The PDK used here is IHP SG13G2 with a modified .lib file: the timing, capacitance and power values were changed, while the .lef, .gds and wire RC files are unchanged. All results below are for the modified .lib, and differ from what the original PDK gives.

## src/rtl/maxnet_pkg.sv

```systemverilog
// Shared definitions for the MAXNET winner-take-all sequencer.
package maxnet_pkg;

  localparam int unsigned MAX_ITER_DEFAULT = 15;
  localparam int unsigned CNT_W_DEFAULT    = 4;

  typedef logic [2:0] state_t;

  // Legacy-compatible 3-bit state encoding; all eight codes are assigned.
  localparam state_t S_IDLE    = 3'd0;
  localparam state_t S_LOAD    = 3'd1;
  localparam state_t S_FIRST   = 3'd2;
  localparam state_t S_UPDATE  = 3'd3;
  localparam state_t S_CHECK   = 3'd4;
  localparam state_t S_ITER    = 3'd5;
  localparam state_t S_CAPTURE = 3'd6;
  localparam state_t S_DONE    = 3'd7;

endpackage

```

## src/rtl/maxnet_controller_iter_counter.sv

```systemverilog
// Saturating iteration counter: counts A-register updates up to MAX_ITER.
module iter_counter
  import maxnet_pkg::*;
#(
  parameter int unsigned MAX_ITER = MAX_ITER_DEFAULT,
  parameter int unsigned CNT_W    = CNT_W_DEFAULT
) (
  input  logic             clk,
  input  logic             rst,
  input  logic             clear,
  input  logic             inc,
  output logic [CNT_W-1:0] count,
  output logic             at_max
);

  localparam logic [CNT_W-1:0] MAX_VAL = CNT_W'(MAX_ITER);

  logic [CNT_W-1:0] count_q;
  logic [CNT_W-1:0] count_d;

  // Clear wins over increment; increment stops at MAX_VAL so the count never wraps.
  always_comb begin
    count_d = count_q;
    if (clear) begin
      count_d = '0;
    end else if (inc && (count_q != MAX_VAL)) begin
      count_d = count_q + 1'b1;
    end
  end

  // Count register with synchronous active-low reset.
  always_ff @(posedge clk) begin
    if (!rst) begin
      count_q <= '0;
    end else begin
      count_q <= count_d;
    end
  end

  assign count  = count_q;
  assign at_max = (count_q == MAX_VAL);

endmodule

```

## src/rtl/maxnet_controller.sv

```systemverilog
// Sequencer for the 4-neuron MAXNET datapath: load, first pass, iterate
// until complete or MAX_ITER updates, capture the winner, report done.
module maxnet_controller
  import maxnet_pkg::*;
#(
  parameter int unsigned MAX_ITER = MAX_ITER_DEFAULT,
  parameter int unsigned CNT_W    = CNT_W_DEFAULT
) (
  input  logic             clk,
  input  logic             rst,
  input  logic             start,
  input  logic             complete,
  output logic             sel,
  output logic             en0,
  output logic             en1,
  output logic             en2,
  output logic             en3,
  output logic             busy,
  output logic             done,
  output logic             timeout,
  output logic [CNT_W-1:0] iter_count
);

  state_t state_q;
  state_t state_d;
  logic   timeout_q;
  logic   timeout_d;
  logic   cnt_clear;
  logic   cnt_inc;
  logic   cnt_at_max;

  assign cnt_clear = (state_q == S_IDLE) && start;
  assign cnt_inc   = (state_q == S_UPDATE);

  iter_counter #(
    .MAX_ITER (MAX_ITER),
    .CNT_W    (CNT_W)
  ) u_iter_counter (
    .clk    (clk),
    .rst    (rst),
    .clear  (cnt_clear),
    .inc    (cnt_inc),
    .count  (iter_count),
    .at_max (cnt_at_max)
  );

  // Next-state and timeout-flag logic; complete is only looked at in CHECK.
  always_comb begin
    state_d   = state_q;
    timeout_d = timeout_q;
    case (state_q)
      S_IDLE: begin
        if (start) begin
          state_d   = S_LOAD;
          timeout_d = 1'b0;
        end
      end
      S_LOAD:   state_d = S_FIRST;
      S_FIRST:  state_d = S_UPDATE;
      S_UPDATE: state_d = S_CHECK;
      S_CHECK: begin
        if (complete) begin
          state_d = S_CAPTURE;
        end else if (cnt_at_max) begin
          state_d   = S_CAPTURE;
          timeout_d = 1'b1;
        end else begin
          state_d = S_ITER;
        end
      end
      S_ITER:    state_d = S_UPDATE;
      S_CAPTURE: state_d = S_DONE;
      S_DONE: begin
        if (!start) begin
          state_d = S_IDLE;
        end
      end
      default:   state_d = S_IDLE;
    endcase
  end

  // State and timeout registers with synchronous active-low reset.
  always_ff @(posedge clk) begin
    if (!rst) begin
      state_q   <= S_IDLE;
      timeout_q <= 1'b0;
    end else begin
      state_q   <= state_d;
      timeout_q <= timeout_d;
    end
  end

  // Moore output decode from the registered state only.
  always_comb begin
    sel  = 1'b0;
    en0  = 1'b0;
    en1  = 1'b0;
    en2  = 1'b0;
    en3  = 1'b0;
    busy = 1'b0;
    done = 1'b0;
    case (state_q)
      S_LOAD:    begin en0 = 1'b1; busy = 1'b1; end
      S_FIRST:   begin sel = 1'b1; en1 = 1'b1; busy = 1'b1; end
      S_UPDATE:  begin en2 = 1'b1; busy = 1'b1; end
      S_CHECK:   begin busy = 1'b1; end
      S_ITER:    begin en1 = 1'b1; busy = 1'b1; end
      S_CAPTURE: begin en3 = 1'b1; busy = 1'b1; end
      S_DONE:    begin done = 1'b1; end
      default:   begin end
    endcase
  end

  assign timeout = timeout_q;

endmodule

```

## config.mk

```make
export PLATFORM = ihp-sg13g2
export DESIGN_NAME = maxnet_controller
export DESIGN_NICKNAME = d
export VERILOG_FILES = /design/src/rtl/maxnet_pkg.sv /design/src/rtl/maxnet_controller_iter_counter.sv /design/src/rtl/maxnet_controller.sv
export SDC_FILE = /design/constraint.sdc
export NUM_CORES = 1
export LEC_CHECK = 0
export BUFFER_PORTS_ARGS = -buffer_cell sg13g2_buf_2
export CORE_AREA = 22 22 85 88
export CTS_CLUSTER_SIZE = 8
export DETAILED_ROUTE_END_ITERATION = 8
export DIE_AREA = 0 0 107 110
export LIB_FILES = /design/modified/sg13g2_stdcell_typ_1p20V_25C.lib
export PLACE_DENSITY_LB_ADDON = 0.25
export SLEW_MARGIN = 10
export SYNTH_ARGS = -nofsm -noshare
export SYNTH_HDL_FRONTEND = slang
export SYNTH_SLANG_ARGS = --single-unit
```

## constraint.sdc

```tcl
create_clock -name clk -period 0.98 [get_ports clk]
set_clock_uncertainty 0.05 [all_clocks]
set_input_delay 0.049 -clock clk [delete_from_list [all_inputs] [get_ports clk]]
set_output_delay 0.049 -clock clk [all_outputs]
set_load 0.02 [all_outputs]
```

## ihp-sg13g2_excerpts/config.mk

```make
# Some lines of ihp-sg13g2/config.mk
# The design's config.mk overrides what is set with ?=.
export DONT_USE_CELLS += \
sg13g2_lgcp_1 \
sg13g2_sighold \
sg13g2_slgcp_1 \
sg13g2_dfrbp_2
export MIN_ROUTING_LAYER    ?= Metal2
export MAX_ROUTING_LAYER    ?= Metal5
```

## ihp-sg13g2_excerpts/tech.lef

```lef
# Some lines of ihp-sg13g2/lef/sg13g2_tech.lef
LAYER Metal2
  TYPE ROUTING ;
  DIRECTION VERTICAL ;
  PITCH 0.48 ;
  WIDTH 0.20 ;
END Metal2
LAYER Metal3
  TYPE ROUTING ;
  DIRECTION HORIZONTAL ;
  PITCH 0.42 ;
  WIDTH 0.20 ;
END Metal3
LAYER Metal4
  TYPE ROUTING ;
  DIRECTION VERTICAL ;
  PITCH 0.48 ;
  WIDTH 0.20 ;
END Metal4
LAYER Metal5
  TYPE ROUTING ;
  DIRECTION HORIZONTAL ;
  PITCH 0.42 ;
  WIDTH 0.20 ;
END Metal5
# Some lines of ihp-sg13g2/lef/sg13g2_stdcell.lef
SITE CoreSite
  CLASS CORE ;
  SIZE 0.48 BY 3.78 ;
END CoreSite
```

## ihp-sg13g2_excerpts/setRC.tcl

```tcl
# Some lines of ihp-sg13g2/setRC.tcl
# Resistance in kohm and capacitance in pF, per um of wire. Final timing uses extracted values instead.
set_layer_rc -layer Metal2 -resistance 2.53519E-03 -capacitance 1.69121E-04
set_layer_rc -layer Metal3 -resistance 1.54329E-03 -capacitance 1.82832E-04
set_layer_rc -layer Metal4 -resistance 6.31424E-04 -capacitance 1.66454E-04
set_layer_rc -layer Metal5 -resistance 6.84051E-04 -capacitance 8.57431E-05
set_wire_rc -signal -resistance 2.07259E-03 -capacitance 1.73072E-04
set_wire_rc -clock -resistance 2.48603E-03 -capacitance 1.44812E-04
```

## ihp-sg13g2_excerpts/modified/cells.lib

```liberty
/* modified .lib: these are not the original PDK's values */
/* An excerpt, not the whole library; the values are the modified ones that the flow read. Cells:
   for some kinds of gate, the type with the most total area after synthesis of the first run. It
   also covers part of the worst setup path after synthesis of the first run. Some of that path's
   arcs have their delay table, with only the index points near the path's slews and loads. The
   other tables are samples, cut to their first index points. Everything else is left out. */
/* /design/modified/sg13g2_stdcell_typ_1p20V_25C.lib (modified) */
library (sg13g2_stdcell_typ_1p20V_25C) {
  delay_model : table_lookup;
  capacitive_load_unit (1,pf);
  leakage_power_unit : "1pW";
  time_unit : "1ns";
  voltage_unit : "1V";
  nom_voltage : 1.2;
  power_lut_template (POWER_7x7ds1) {
    variable_1 : input_transition_time;
    variable_2 : total_output_net_capacitance;
  }
  lu_table_template (TIMING_DELAY_7x7ds1) {
    variable_1 : input_net_transition;
    variable_2 : total_output_net_capacitance;
  }
  power_lut_template (passive_POWER_7x1ds1) {
    variable_1 : input_transition_time;
  }
  cell (sg13g2_a21oi_1) {
    area : 9.072;
    cell_leakage_power : 164.847;
    pin (Y) {
      direction : "output";
      function : "!((A1*A2)+B1)";
      timing () {
        related_pin : "A1";
        timing_sense : negative_unate;
        timing_type : combinational;
        cell_rise (TIMING_DELAY_7x7ds1) {
          index_1 ("0.0186, 0.0966, 0.174");
          index_2 ("0.001, 0.0234");
          values ( \
            "0.0394046, 0.150111", \
            "0.0610242, 0.177376", \
            "0.0728587, 0.2003" \
          );
        }
      }
    }
    pin (A1) {
      direction : "input";
      capacitance : 0.00449074;
    }
    pin (A2) {
      direction : "input";
      capacitance : 0.00454374;
    }
    pin (B1) {
      direction : "input";
      capacitance : 0.00428865;
    }
  }
  cell (sg13g2_and2_1) {
    area : 9.072;
    cell_leakage_power : 196.782;
    pin (X) {
      direction : "output";
      function : "(A*B)";
      internal_power () {
        related_pin : "B";
        rise_power (POWER_7x7ds1) {
          index_1 ("0.0186, 0.0966");
          index_2 ("0.001, 0.0234");
          values ( \
            "0.00866145, 0.00910755", \
            "0.00838818, 0.00878753" \
          );
        }
      }
    }
    pin (A) {
      direction : "input";
      capacitance : 0.00287309;
    }
    pin (B) {
      direction : "input";
      capacitance : 0.00286582;
    }
  }
  cell (sg13g2_and3_1) {
    area : 12.7008;
    pin (X) {
      direction : "output";
      function : "(A*B*C)";
      timing () {
        related_pin : "C";
        timing_sense : positive_unate;
        timing_type : combinational;
        cell_fall (TIMING_DELAY_7x7ds1) {
          index_1 ("0.0186, 0.0966");
          index_2 ("0.001, 0.0234");
          values ( \
            "0.0428574, 0.079241", \
            "0.0667108, 0.10354" \
          );
        }
      }
    }
    pin (A) {
      direction : "input";
      capacitance : 0.00286536;
    }
    pin (B) {
      direction : "input";
      capacitance : 0.00284128;
    }
    pin (C) {
      direction : "input";
      capacitance : 0.0028504;
    }
  }
  cell (sg13g2_buf_8) {
    area : 23.5872;
    cell_leakage_power : 1683.24;
    pin (X) {
      direction : "output";
      function : "A";
      timing () {
        related_pin : "A";
        timing_sense : positive_unate;
        timing_type : combinational;
        cell_fall (TIMING_DELAY_7x7ds1) {
          index_1 ("0.0186, 0.0966, 0.174");
          index_2 ("0.001, 0.1872, 0.312");
          values ( \
            "0.0554759, 0.113154, 0.144586", \
            "0.0881742, 0.146917, 0.178402", \
            "0.109945, 0.170592, 0.202089" \
          );
        }
      }
    }
    pin (A) {
      direction : "input";
      capacitance : 0.0129343;
    }
  }
  cell (sg13g2_dfrbpq_1) {
    area : 48.9888;
    cell_leakage_power : 832.141;
    pin (Q) {
      direction : "output";
      function : "IQ";
      timing () {
        related_pin : "CLK";
        timing_sense : non_unate;
        timing_type : rising_edge;
        cell_fall (TIMING_DELAY_7x7ds1) {
          index_1 ("0.0186, 0.0966");
          index_2 ("0.001, 0.0234");
          values ( \
            "0.0941138, 0.127562", \
            "0.117055, 0.15058" \
          );
        }
      }
    }
    pin (CLK) {
      direction : "input";
      capacitance : 0.00376676;
      internal_power () {
        rise_power (passive_POWER_7x1ds1) {
          index_1 ("0.0186, 0.0966, 0.174");
          values ( \
            "0.0109363, 0.0105539, 0.01058" \
          );
        }
      }
    }
    pin (D) {
      direction : "input";
      capacitance : 0.00193068;
    }
    pin (RESET_B) {
      direction : "input";
      capacitance : 0.00691786;
    }
    ff (IQ,IQN) {
      clear : "RESET_B'";
      clocked_on : "CLK";
      next_state : "D";
    }
  }
  cell (sg13g2_inv_1) {
    area : 5.4432;
    cell_leakage_power : 106.475;
    pin (Y) {
      direction : "output";
      function : "!(A)";
      timing () {
        related_pin : "A";
        timing_sense : negative_unate;
        timing_type : combinational;
        cell_rise (TIMING_DELAY_7x7ds1) {
          index_1 ("0.0186, 0.0966");
          index_2 ("0.001, 0.0234");
          values ( \
            "0.0189195, 0.0781051", \
            "0.0366467, 0.117189" \
          );
        }
      }
      internal_power () {
        related_pin : "A";
        rise_power (POWER_7x7ds1) {
          index_1 ("0.0186, 0.0966");
          index_2 ("0.001, 0.0234, 0.039");
          values ( \
            "0.000880655, 0.00113247, 0.001129", \
            "0.000880394, 0.000992293, 0.00103676" \
          );
        }
      }
    }
    pin (A) {
      direction : "input";
      capacitance : 0.00432985;
    }
  }
  cell (sg13g2_nand2b_1) {
    area : 9.072;
    cell_leakage_power : 155.628;
    pin (Y) {
      direction : "output";
      function : "!(!A_N*B)";
    }
    pin (A_N) {
      direction : "input";
      capacitance : 0.00224218;
    }
    pin (B) {
      direction : "input";
      capacitance : 0.00302537;
    }
  }
  cell (sg13g2_nand3b_1) {
    area : 12.7008;
    pin (Y) {
      direction : "output";
      function : "!(!A_N*B*C)";
      timing () {
        related_pin : "A_N";
        timing_sense : positive_unate;
        timing_type : combinational;
        cell_fall (TIMING_DELAY_7x7ds1) {
          index_1 ("0.0186, 0.0966");
          index_2 ("0.001, 0.0234");
          values ( \
            "0.0479733, 0.134856", \
            "0.0678567, 0.154751" \
          );
        }
      }
    }
    pin (A_N) {
      direction : "input";
      capacitance : 0.00222256;
    }
    pin (B) {
      direction : "input";
      capacitance : 0.00297309;
    }
    pin (C) {
      direction : "input";
      capacitance : 0.00298984;
    }
  }
  cell (sg13g2_nor3_1) {
    area : 9.072;
    cell_leakage_power : 133.118;
    pin (Y) {
      direction : "output";
      function : "!(A+B+C)";
      timing () {
        related_pin : "A";
        timing_sense : negative_unate;
        timing_type : combinational;
        cell_rise (TIMING_DELAY_7x7ds1) {
          index_1 ("0.0186, 0.0966, 0.174");
          index_2 ("0.001, 0.0234, 0.039");
          values ( \
            "0.0729283, 0.261822, 0.391535", \
            "0.097223, 0.287835, 0.417954", \
            "0.111977, 0.308449, 0.438772" \
          );
        }
      }
    }
    pin (A) {
      direction : "input";
      capacitance : 0.00406482;
    }
    pin (B) {
      direction : "input";
      capacitance : 0.00408005;
    }
    pin (C) {
      direction : "input";
      capacitance : 0.00391333;
    }
  }
  cell (sg13g2_o21ai_1) {
    area : 9.072;
    cell_leakage_power : 202.624;
    pin (Y) {
      direction : "output";
      function : "!((A1+A2)*B1)";
      timing () {
        related_pin : "A1";
        timing_sense : negative_unate;
        timing_type : combinational;
        cell_rise (TIMING_DELAY_7x7ds1) {
          index_1 ("0.0186, 0.0966, 0.174");
          index_2 ("0.001, 0.0234");
          values ( \
            "0.0461206, 0.154303", \
            "0.0657903, 0.176662", \
            "0.07858, 0.195798" \
          );
        }
      }
    }
    pin (A1) {
      direction : "input";
      capacitance : 0.00367499;
    }
    pin (A2) {
      direction : "input";
      capacitance : 0.00364125;
    }
    pin (B1) {
      direction : "input";
      capacitance : 0.0034985;
    }
  }
  cell (sg13g2_or4_1) {
    area : 14.5152;
    cell_leakage_power : 289.174;
    pin (X) {
      direction : "output";
      function : "(A+B+C+D)";
      timing () {
        related_pin : "C";
        timing_sense : positive_unate;
        timing_type : combinational;
        cell_fall (TIMING_DELAY_7x7ds1) {
          index_1 ("0.0186, 0.0966");
          index_2 ("0.001, 0.0234");
          values ( \
            "0.0864438, 0.131496", \
            "0.0997698, 0.145154" \
          );
        }
      }
    }
    pin (A) {
      direction : "input";
      capacitance : 0.00266549;
    }
    pin (B) {
      direction : "input";
      capacitance : 0.00257206;
    }
    pin (C) {
      direction : "input";
      capacitance : 0.00253832;
    }
    pin (D) {
      direction : "input";
      capacitance : 0.00245376;
    }
  }
  cell (sg13g2_tiehi) {
    area : 7.2576;
    cell_leakage_power : 115.552;
    pin (L_HI) {
      direction : "output";
      function : "1";
    }
  }
}
```

Results with the modified .lib:
# Word level (Yosys, flattened, before mapping)
# Cells that the tools add are included.
# W data, S select, Z words.
[word_totals]
out_inout_bits = 12
in_bits = 4
word_cells = 43
register_bits = 8
[op_classes]
n_bitwise = 1
mux = 16
eq_ne = 13
n_reduce_logical = 9
n_addsub = 1
[ops]
columns = ["op", "count"]
rows = [
  ["$pmux W3 S7", 1],
  ["$eq A3 B3 Y1 const B", 4],
  ["$mux W1", 10],
  ["$ne A2 B2 Y1 const B", 4],
  ["$eq A3 B2 Y1 const B", 2],
  ["$mux W3", 2],
  ["$reduce_or A6 Y1", 1],
  ["$add A4 B1 Y4 const B", 1],
  ["$eq A4 B4 Y1 const B", 1],
  ["$mux W2", 2],
  ["$ne A4 B4 Y1 const B", 1],
  ["$reduce_and A4 Y1", 1],
  ["$reduce_or A2 Y1", 2],
  ["$eq A3 B1 Y1 const B", 1],
  ["$logic_not A3 Y1", 1],
  ["$logic_and A1 B1 Y1", 2],
  ["$pmux W1 S2", 1],
  ["$reduce_and A2 Y1", 1],
  ["$reduce_bool A2 Y1", 1],
  ["$not A1 Y1", 1],
]

# Logic depth before layout (Yosys ltp)
# Gate-level depths: netlist of the first run.
[logic_depth]
word_depth = 4
ltp_mapped = 5
mapped_depth_nobuf = 3

# By module
# Synthesis of the first run repeated with hierarchy kept, for this count alone.
[hier_totals]
cells_unflattened = 61
area_unflattened_um2 = 883.6
[modules_own_cells]
columns = ["module", "n_inst", "seq_area_each_um2", "cells_each", "area_each_um2"]
rows = [
  ["maxnet_controller", 1, 196.0, 39, 533.4],
  ["iter_counter", 1, 196.0, 22, 350.2],
]

# Worst setup path after synthesis of the first run
# No wires, ideal clock.
[synth_path]
path_kind = "register to register"
start = "reg state_q[2]"
end = "reg u_iter_counter.count_q[2] (netlist: u_iter_counter.count[2])"
t_arrival_ps = 479
setup_slack_ps = 381
required_ps = 860
stages_incl_launch_ff = 6
path_buffers = 2
period_less_slack_ps = 599
setup_time_ps = 70
path_cell_list = "dfrbpq_1 -> buf_8 -> nand3b_1 -> buf_4 -> or4_1 -> and3_1"
[synth_via]
elab_chain_cells = 3
elab_cells_between_ends = 5
classes_between = "eq/ne: 1; reduce/logical: 4"
[synth_lines]
columns = ["element", "line_no", "text"]
rows = [
  ["start, declared", "maxnet_controller.sv:24", "state_t state_q;"],
  ["start signal, assigned", "maxnet_controller.sv:88", "state_q <= state_d;"],
  ["$logic_not A3 Y1", "maxnet_controller.sv:32", "assign cnt_clear = (state_q == S_IDLE) && start;"],
  ["$logic_and A1 B1 Y1", "maxnet_controller.sv:32", ""],
  ["$reduce_or A2 Y1 (no source line)", "n/a", ""],
  ["end signal, assigned", "maxnet_controller_iter_counter.sv:36", "count_q <= count_d;"],
  ["end, declared", "maxnet_controller_iter_counter.sv:18", "logic [CNT_W-1:0] count_q;"],
]
# Several ways; a longest one is shown, not always the timed one.
# A chain may end at the register's enable or synchronous reset.

# Worst setup path in the final report of the first run
[layout_path]
start = "reg state_q[2]"
end = "out en3"
[layout_via]
elab_chain_cells = 2
[layout_lines]
columns = ["element", "line_no", "text"]
rows = [
  ["$eq A3 B3 Y1", "maxnet_controller.sv:102", "case (state_q)"],
  ["$mux W1", "maxnet_controller.sv:102", ""],
  ["end, declared", "maxnet_controller.sv:17", "output logic en3,"],
]
# No other way between the ends.

# The excerpt's cells in the synthesized netlist of the first run
[synth_cell_usage]
columns = ["cell_type", "count", "total_area_um2"]
rows = [
  ["dfrbpq_1", 8, 391.9],
  ["and2_1", 7, 63.5],
  ["inv_1", 9, 49.0],
  ["buf_8", 2, 47.2],
  ["and3_1", 3, 38.1],
  ["o21ai_1", 4, 36.3],
  ["or4_1", 2, 29.0],
  ["a21oi_1", 3, 27.2],
  ["nand2b_1", 3, 27.2],
  ["nor3_1", 3, 27.2],
  ["nand3b_1", 1, 12.7],
  ["tiehi", 1, 7.3],
  ["types not in the excerpt (12)", 19, 197.8],
  ["all cells", 65, 954.4],
]

# Slew, load and delay along the worst setup path after synthesis of the first run
# No wires, ideal clock.
[synth_launch]
path_kind = "register to register"
launch_clk_at_ns = 0.0000
[synth_path_arcs]
columns = ["cell_type", "pins", "edge_in_out", "input_slew_ns", "fanout", "load_cap_pF", "cell_delay_ns", "t_out_ns"]
rows = [
  ["dfrbpq_1", "CLK -> Q", "rise -> fall", 0.0000, 2, 0.0205, 0.1177, 0.1177],
  ["buf_8", "A -> X", "fall -> fall", 0.0429, 10, 0.0322, 0.0754, 0.1931],
  ["nand3b_1", "A_N -> Y", "fall -> fall", 0.0249, 1, 0.0054, 0.0665, 0.2596],
  ["buf_4", "A -> X", "fall -> fall", 0.0476, 8, 0.0252, 0.0821, 0.3417],
  ["or4_1", "C -> X", "fall -> fall", 0.0307, 1, 0.0028, 0.0921, 0.4338],
  ["and3_1", "C -> X", "fall -> fall", 0.0216, 1, 0.0019, 0.0453, 0.4791],
]
[synth_capture]
t_arrival_ns = 0.4791
required_ns = 0.8598
setup_slack_ns = 0.3808

Results with the modified .lib:
==> flow_summary.ini, run 1 <==
[clock_tree]
htree_levels = 1
cts.sinks = 8
cts_tree = built
cts_buffer_depth = 2
clk_pin_slew_worst_paths_ns = 0.05
clk_latency_ns = 0.15
numCtsBuffers = 3
cts_setup_buffers = 0
root_buffer = buf_2

[sta]
hold_viol = 0
fin_crit_ns = 0.839
rsz0062_at_grt = no
slew_headroom_pct = 91.9
drv_fanout = 0
period_share_pct = 85.6
worst_pin_slew_ns = 0.203
clock.fmax_mhz = 1190
tns_ns = 0
whs_ns = 0.0150
setup_violations = 0
report.final.slew_viol_count = 0

[layout]
finalNetCount = 98
final_cells = 92
num_antenna_cells = 0
area_growth_pct = 20.7
drive_gt1_share_pct = 21.7

[synthesis]
ys_types = 24
synth-main-ff-cell = dfrbpq_1
synth_seq_cells = 8
yosysTopAreaCell = dfrbpq_1
synth_mux_area_share_pct = 0
synth_comb_area_leader = simple AND/OR/NAND/NOR gates
seq_area_frac_synth_pct = 41.1
synth_top_area_share_pct = 41.1
synthesis.area_um2 = 954
syn_inst = 65
syn_area_per_cell_um2 = 14.7
yosysWarningCount = 1
ys_top_cells_by_area = dfrbpq_1, and2_1, inv_1, buf_8, and3_1
synth-simple-area-share_pct = 37.1
synth_compound_area_share_pct = 9.51
synthXorXnorAreaFrac_pct = 0

[worst_setup_path]
crit_type = reg -> out
crit_path_cell_trace = buf_1, nor2b_1, and2_1, buf_2
cp.required_ns = 0.88
cp_max_fo = 8
crit_arrival_ns = 0.74
critPathTopFamily = simple AND/OR/NAND/NOR gates
worst-path-buf-inv = 2
ff2ff_setup_slack_ns = 0.29
cp.depth = 4
r2r_cells = 4
cp-end-kind = output port
slowest_stage = nor2b_1
startpoint_type = flop
critical_path.max_stage_delay_ns = 0.17

[routing]
drt_iter0_markers = 33
wl_metal4_um = 19
routed_wl_um = 1870
vias_per_cell = 5.20
wire_per_inst_um = 20.4
dr_wl_metal3_um = 685
drtAntennaViolNets = 0
num_vias = 478
firstDrtPassIters = 4
drc = 0
metal2_length_um = 1170

[power]
p_leak_nw = 362
power.density_mw_per_mm2 = 654
peakVddDrop_mv = 0.901

[grt]
grt_start_max_net_pins = 9
antenna_found_initial = 0
grt_use_total_pct = 2.43
grt.overflow.total = 0
first_global_vias = 473
grt_first_pass_wirelength_um = 2920

[place]
gp_congestion = 0.471
dp.cells = 88
hpwlAfterDp_um = 1480
io_buffers = 15

[outcome]
status = complete, no violations

[die]
n_tap_cell = 0
rows = 17
coreArea_mm2 = 0.00404
ios = 16
die-area_mm2 = 0.0118
initial_core_util_pct = 23.6
fp.dieH_um = 110
die_w_um = 107

[min_path]
min_path_cells = 3
holdCritPathClass = in -> reg

[job]
maxCapViolations = 0
## stage by stage
| step | setup WS [ns] | power, mW | utilization [%] | cell area [um2] |
|---|---|---|---|---|
| 4_1_cts | 0.131 | 0.759 | 28.5 | 1150 |
| 6_report | 0.141 | 0.754 | 28.5 | 1150 |
| 3_5_place_dp | 0.294 | 0.635 | 27.4 | 1110 |
| 5_1_grt | 0.0803 | 0.788 | 28.5 | 1150 |
| 2_1_floorplan | 0.381 | 0.601 | - | 1010 |
| 3_3_place_gp | 0.299 | 0.637 | 27.4 | 1110 |
## routing by layer
| layer | track usage (%) | vias to the layer above | part of all wire [%] |
|---|---|---|---|
| Metal5 | 0 | - | 0 |
| Metal4 | 0 | 0 | 1.0 |
| Metal3 | 3.06 | 4 | 37 |
| Metal2 | 7.11 | 204 | 62 |
| Metal1 | - | 270 | - |
## area by class of cell
class | instances | area (um2)
tie cells | 8 | 58.1
clock buffers | 3 | 27.2
fillers | 288 | 2890
repair buffers | 20 | 181
inverters | 9 | 49.0
multi-input cells | 44 | 445
flip-flops and latches | 8 | 392
## cells in the final DEF, fill, tap and decap left out
master,instances
nor3_1,3
dfrbpq_1,8
nor2b_1,1
a221oi_1,1
nor3_2,1
a21o_1,1
and2_1,7
buf_2,18
nor4_1,2
dlygate4sd3_1,1
inv_1,9
nand3_1,3
tiehi,8
and4_1,1
and3_1,3
or2_1,1
a21oi_1,3
buf_1,4
nand2b_1,3
or3_2,1
nor2_1,3
nand3b_1,1
nand2_1,3
o21ai_1,4
or4_1,2
## repair_timing
action,CTS,global route
hold buffers,1,0
hold endpoints to repair,1,0
setup endpoints to repair,0,0
gates resized for setup,0,0
## worst min-delay path, stage by stage
cell	delay (ns)
buf_2	0.06
or2_1	0.04
a221oi_1	0.04
## power by group
part	switching, mW	total (mW)	internal (mW)
sequential	0.0136	0.473	0.459
clock	0.0895	0.125	0.0354
combinational	0.106	0.155	0.0492
## registers in the layout (all words and copies together) (netlist names)
name,cells
state_q,3
timeout,1
u_iter_counter.count,4
## final timing paths
| path | startpoint | to |
|---|---|---|
| min reg2reg | u_iter_counter.count[3] | u_iter_counter.count[3] |
| max reg2reg | state_q[2] | timeout |
| max | state_q[2] | en3 |
| min | complete | state_q[0] |
## synth_stat cells, drive strengths merged, types with 3 or more instances
library cell,count
and2,7
nand2,3
o21ai,4
and3,3
nand3,3
buf,3
nor3,4
inv,9
nand2b,3
dfrbpq,8
a21oi,3
nor2,3
## kinds of logic (layout without fill, tap and decap cells)
logic type	count (synthesis)	count (layout)
AO/OA/AOI/OAI	9	9
other	1	8
flip-flops	8	8
AND/OR/NAND/NOR	35	35
buffers and inverters	12	32
No activity file was read; power rests on OpenSTA's default activity.
==> run 2: changes to the inputs <==
--- a/config.mk
+++ b/config.mk
@@ -11,7 +11,7 @@
 export DETAILED_ROUTE_END_ITERATION = 8
 export DIE_AREA = 0 0 107 110
 export LIB_FILES = /design/modified/sg13g2_stdcell_typ_1p20V_25C.lib
-export PLACE_DENSITY_LB_ADDON = 0.25
+export PLACE_DENSITY = 0.43
 export SLEW_MARGIN = 10
 export SYNTH_ARGS = -nofsm -noshare
 export SYNTH_HDL_FRONTEND = slang
Results with the modified .lib:
==> run 2 against run 1 <==
Clock power is essentially flat; sequential share of layout area grew 0.22 points; count of clock-buffer cells in the layout is the same; routed wire length grew 0.59%; design area shrank 0.63%; worst setup slack gained 0.019 ns; critical path depth is the same; critical endpoint is now en0; maximum frequency grew 2.3%; non-clock buffer count shrank 1; first-iteration DRC count shrank 18%.
==> flow_summary.ini, run 2 (synthesis results as in run 1) <==
[outcome]
status = complete, no violations

[sta]
report.final.slew_viol_count = 0
slew_headroom_pct = 91.5
hold_viol = 0
worst_pin_slew_ns = 0.212
clock.fmax_mhz = 1220
fin_crit_ns = 0.821
period_share_pct = 83.7
setup_violations = 0
tns_ns = 0
drv_fanout = 0
rsz0062_at_grt = no

[layout]
drive_gt1_share_pct = 22.0
multi_input_area_um2 = 445
mostFrequentLayoutCells = buf_2, inv_1, dfrbpq_1, tiehi, and2_1
num_antenna_cells = 0
area_growth_pct = 20.0
final_area_mm2 = 0.00114
nFillCells = 298
layout.area.seq_um2 = 392
final_core_util_pct = 28.3
layout_commonest_cell = buf_2
largest_reg_flops = 4
finalNetCount = 97
final_cells = 91

[grt]
grt.overflow.total = 0
first_global_vias = 505
grt_start_max_net_pins = 9
grt_first_pass_wirelength_um = 3000
antenna_found_initial = 0
grt_use_total_pct = 2.47

[die]
die-area_mm2 = 0.0118
n_tap_cell = 0
coreArea_mm2 = 0.00404
ios = 16
initial_core_util_pct = 23.6
fp.dieH_um = 110
die_w_um = 107
rows = 17

[routing]
firstDrtPassIters = 2
drc = 0
routed_wl_um = 1890
drtAntennaViolNets = 0
vias_per_cell = 5.33
drt_iter0_markers = 27
wire_per_inst_um = 20.7
num_vias = 485

[clock_tree]
numCtsBuffers = 3
cts_tree = built
clk_latency_ns = 0.15
clk_pin_slew_worst_paths_ns = 0.05
cts_resized = 0
cts_buffer_depth = 2
root_buffer = buf_2
cts.sinks = 8
htree_levels = 1

[place]
io_buffers = 15
gp_congestion = 0.464
dp.cells = 87
hpwlAfterDp_um = 1470
placed_area_mm2 = 0.00110

[worst_setup_path]
ff2ff_setup_slack_ns = 0.31
crit_arrival_ns = 0.72
crit_type = reg -> out
cp.required_ns = 0.88
startpoint = state_q[0]
startpoint_type = flop
reg2reg_from = state_q[1]
cp-end-kind = output port
cp_max_fo = 7

[min_path]
hold_path.startpoint = complete
holdCritPathClass = in -> reg

[power]
finalPower_mw = 0.756
peakVddDrop_mv = 2.52
p_leak_nw = 357
power.density_mw_per_mm2 = 660

[job]
maxCapViolations = 0
run 2: cell types whose count changed in the layout (fill, tap and decap cells not counted), sizes merged:
cell,previous run,this run
buf,22,21
run 2: final timing paths:
check,cells after the start,to
worst max-delay path,4,en0
worst min-delay path,3,state_q[0]
worst max register to register,4,state_q[0]
worst min register to register,3,u_iter_counter.count[3]
run 2: routing by layer:
layer   global-route usage (%)  vias to the layer above  routed length, um
Metal3                    3.47                        0                739
Metal1                       -                      268                  -
Metal5                       0                        -                  0
Metal4                       0                        0                  0
Metal2                    6.78                      217               1150
run 2: worst max-delay path: stages (launching register included):
cell	delay, ns
dfrbpq_1	0.13
buf_1	0.14
inv_1	0.07
nor3_1	0.11
buf_2	0.11
run 2: cell type report:
type / instances / area share (%)
repair buffers: 19 / 15.2
clock buffers: 3 / 2.38
inverters: 9 / 4.28
multi-input cells: 44 / 38.8
tie cells: 8 / 5.07
flip-flops and latches: 8 / 34.2
run 2: stage by stage:
stage               hold slack (ns)  setup WS [ns]
finish                      0.00788          0.159
global route                 0.0138         0.0926
CTS                         0.00225          0.143
detailed placement            0.130          0.314
global placement              0.130          0.308
floorplan                    0.0621          0.381
run 2: what timing repair did:
| action | 4_1_cts | 5_1_grt |
|---|---|---|
| hold buffers | 1 | 0 |
| hold endpoints to repair | 1 | 0 |
| setup buffers | 0 | 0 |
run 2: report_power, final:
| group | total (mW) | switching (mW) | internal [mW] |
|---|---|---|---|
| Clock | 0.128 | 0.0921 | 0.0355 |
| Sequential | 0.473 | 0.0143 | 0.459 |
| Combinational | 0.154 | 0.106 | 0.0484 |
==> run 3: changes to the inputs <==
==> constraint.sdc (replaced) <==
create_clock -name clk -period 0.8 [get_ports clk]
set_clock_uncertainty 0.05 [all_clocks]
set_input_delay 0.04 -clock clk [delete_from_list [all_inputs] [get_ports clk]]
set_output_delay 0.04 -clock clk [all_outputs]
set_load 0.02 [all_outputs]
Results with the modified .lib:
==> run 3 against run 2 <==
Clock power is 22% higher; largest cell class unchanged; non-clock buffer count is 4 higher; first-iteration DRC count is 33% lower; largest power group unchanged; total power is 24% higher; count of clock-buffer cells in the layout stayed put; sequential share of layout area is 1.7 points lower; critical endpoint unchanged; worst hold slack better by 0.054 ns; final cell count is 4.4% higher; routed wire length is 4.4% higher; global-route usage hardly changed.
==> flow_summary.ini, run 3 (synthesis results as in run 1) <==
[outcome]
status = complete, no violations

[layout]
num_antenna_cells = 0
area_growth_pct = 26.0
final_core_util_pct = 29.8
nFillCells = 294
finalNetCount = 101
largest_reg_flops = 4
mostFrequentLayoutCells = buf_2, inv_1, dfrbpq_1, tiehi, and2_1
multi_input_area_um2 = 448
layout.area.seq_um2 = 392
drive_gt1_share_pct = 25.3
layout_commonest_cell = buf_2

[sta]
fin_crit_ns = 0.748
drv_fanout = 0
clock.fmax_mhz = 1340
setup_violations = 0
tns_ns = 0
report.final.slew_viol_count = 0
period_share_pct = 93.5
hold_viol = 0
worst_pin_slew_ns = 0.167
slew_headroom_pct = 93.3
rsz0062_at_grt = no

[grt]
grt_first_pass_wirelength_um = 3050
grt.overflow.total = 0
antenna_found_initial = 0
grt_start_max_net_pins = 9
grt_use_total_pct = 2.52
first_global_vias = 482

[worst_setup_path]
cp.required_ns = 0.71
startpoint_type = flop
critPathTopFamily = buffers and inverters
critical_path.max_stage_delay_ns = 0.14
cp-end-kind = output port
slowest_stage = dfrbpq_1
crit_path_cell_trace = buf_4, inv_1, nor3_1, buf_2
crit_type = reg -> out
cp_max_fo = 7
worst-path-buf-inv = 3
crit_arrival_ns = 0.66

[place]
hpwlAfterDp_um = 1520
gp_congestion = 0.464
io_buffers = 15

[die]
fp.dieH_um = 110
die-area_mm2 = 0.0118
ios = 16
initial_core_util_pct = 23.6
coreArea_mm2 = 0.00404
n_tap_cell = 0
die_w_um = 107
rows = 17

[routing]
firstDrtPassIters = 4
num_vias = 493
drc = 0
wl_metal4_um = 28
drtAntennaViolNets = 0
vias_per_cell = 5.19
drt_iter0_markers = 18
metal2_length_um = 1190
wire_per_inst_um = 20.7
dr_wl_metal3_um = 751
routed_wl_um = 1970
routed.top_layer = Metal4

[job]
maxCapViolations = 0

[clock_tree]
root_buffer = buf_2
cts.sinks = 8
clk_pin_slew_worst_paths_ns = 0.05
clk_latency_ns = 0.15
htree_levels = 1
cts_tree = built
cts_buffer_depth = 2
numCtsBuffers = 3

[power]
peakVddDrop_mv = 2.10
p_leak_nw = 353
power.density_mw_per_mm2 = 782

[min_path]
holdCritPathClass = in -> reg
-- run 3: through the flow --
stage               cells  area [um2]  power (mW)  hold WS [ns]  setup WS [ns]
global placement       87        1100       0.777         0.119          0.135
detailed placement     87        1100       0.777         0.122          0.139
global route           95        1200       0.991        0.0822        0.00970
finish                 95        1200       0.940        0.0617         0.0524
CTS                    92        1160       0.944        0.0589         0.0159
floorplan              72        1010       0.737        0.0531          0.201
-- run 3: worst min-delay path: stages --
cell and delay, ns:
buf_2 0.08, nand2_1 0.03, and2_1 0.05, nor4_1 0.04
-- run 3: cell type report --
type	count	share of cell area [%]
timing repair buffer	23	19.0
tie	8	4.83
sequential	8	32.6
clock buffer	3	2.26
inverter	9	4.07
multi-input combinational	44	37.3
-- run 3: where the power goes --
group / switching [mW] / internal (mW) / total (mW)
combinational: 0.129 / 0.0693 / 0.199
sequential: 0.0231 / 0.562 / 0.586
clock: 0.112 / 0.0435 / 0.156
total: 0.265 / 0.675 / 0.940
-- run 3: final timing paths --
path | startpoint | endpoint | slack, ns | cells after the start
worst min-delay path | start | state_q[1] | 0.06 | 4
worst max register to register | state_q[1] | u_iter_counter.count[1] | 0.12 | 4
worst min register to register | u_iter_counter.count[3] | u_iter_counter.count[3] | 0.20 | 3
worst max-delay path | state_q[0] | en0 | 0.05 | 4
-- run 3: metal layers --
layer / GRT usage, % / vias up
Metal5: 0 / -
Metal1: - / 277
Metal3: 3.25 / 6
Metal2: 7.27 / 210
Metal4: 0 / 0
-- run 3: what timing repair did --
item	CTS	global route
setup buffers	0	3
endpoints found under the hold margin	1	0
endpoints found under the setup margin	2	6
hold buffers	2	0
resized for setup	2	4
pin swaps	0	1
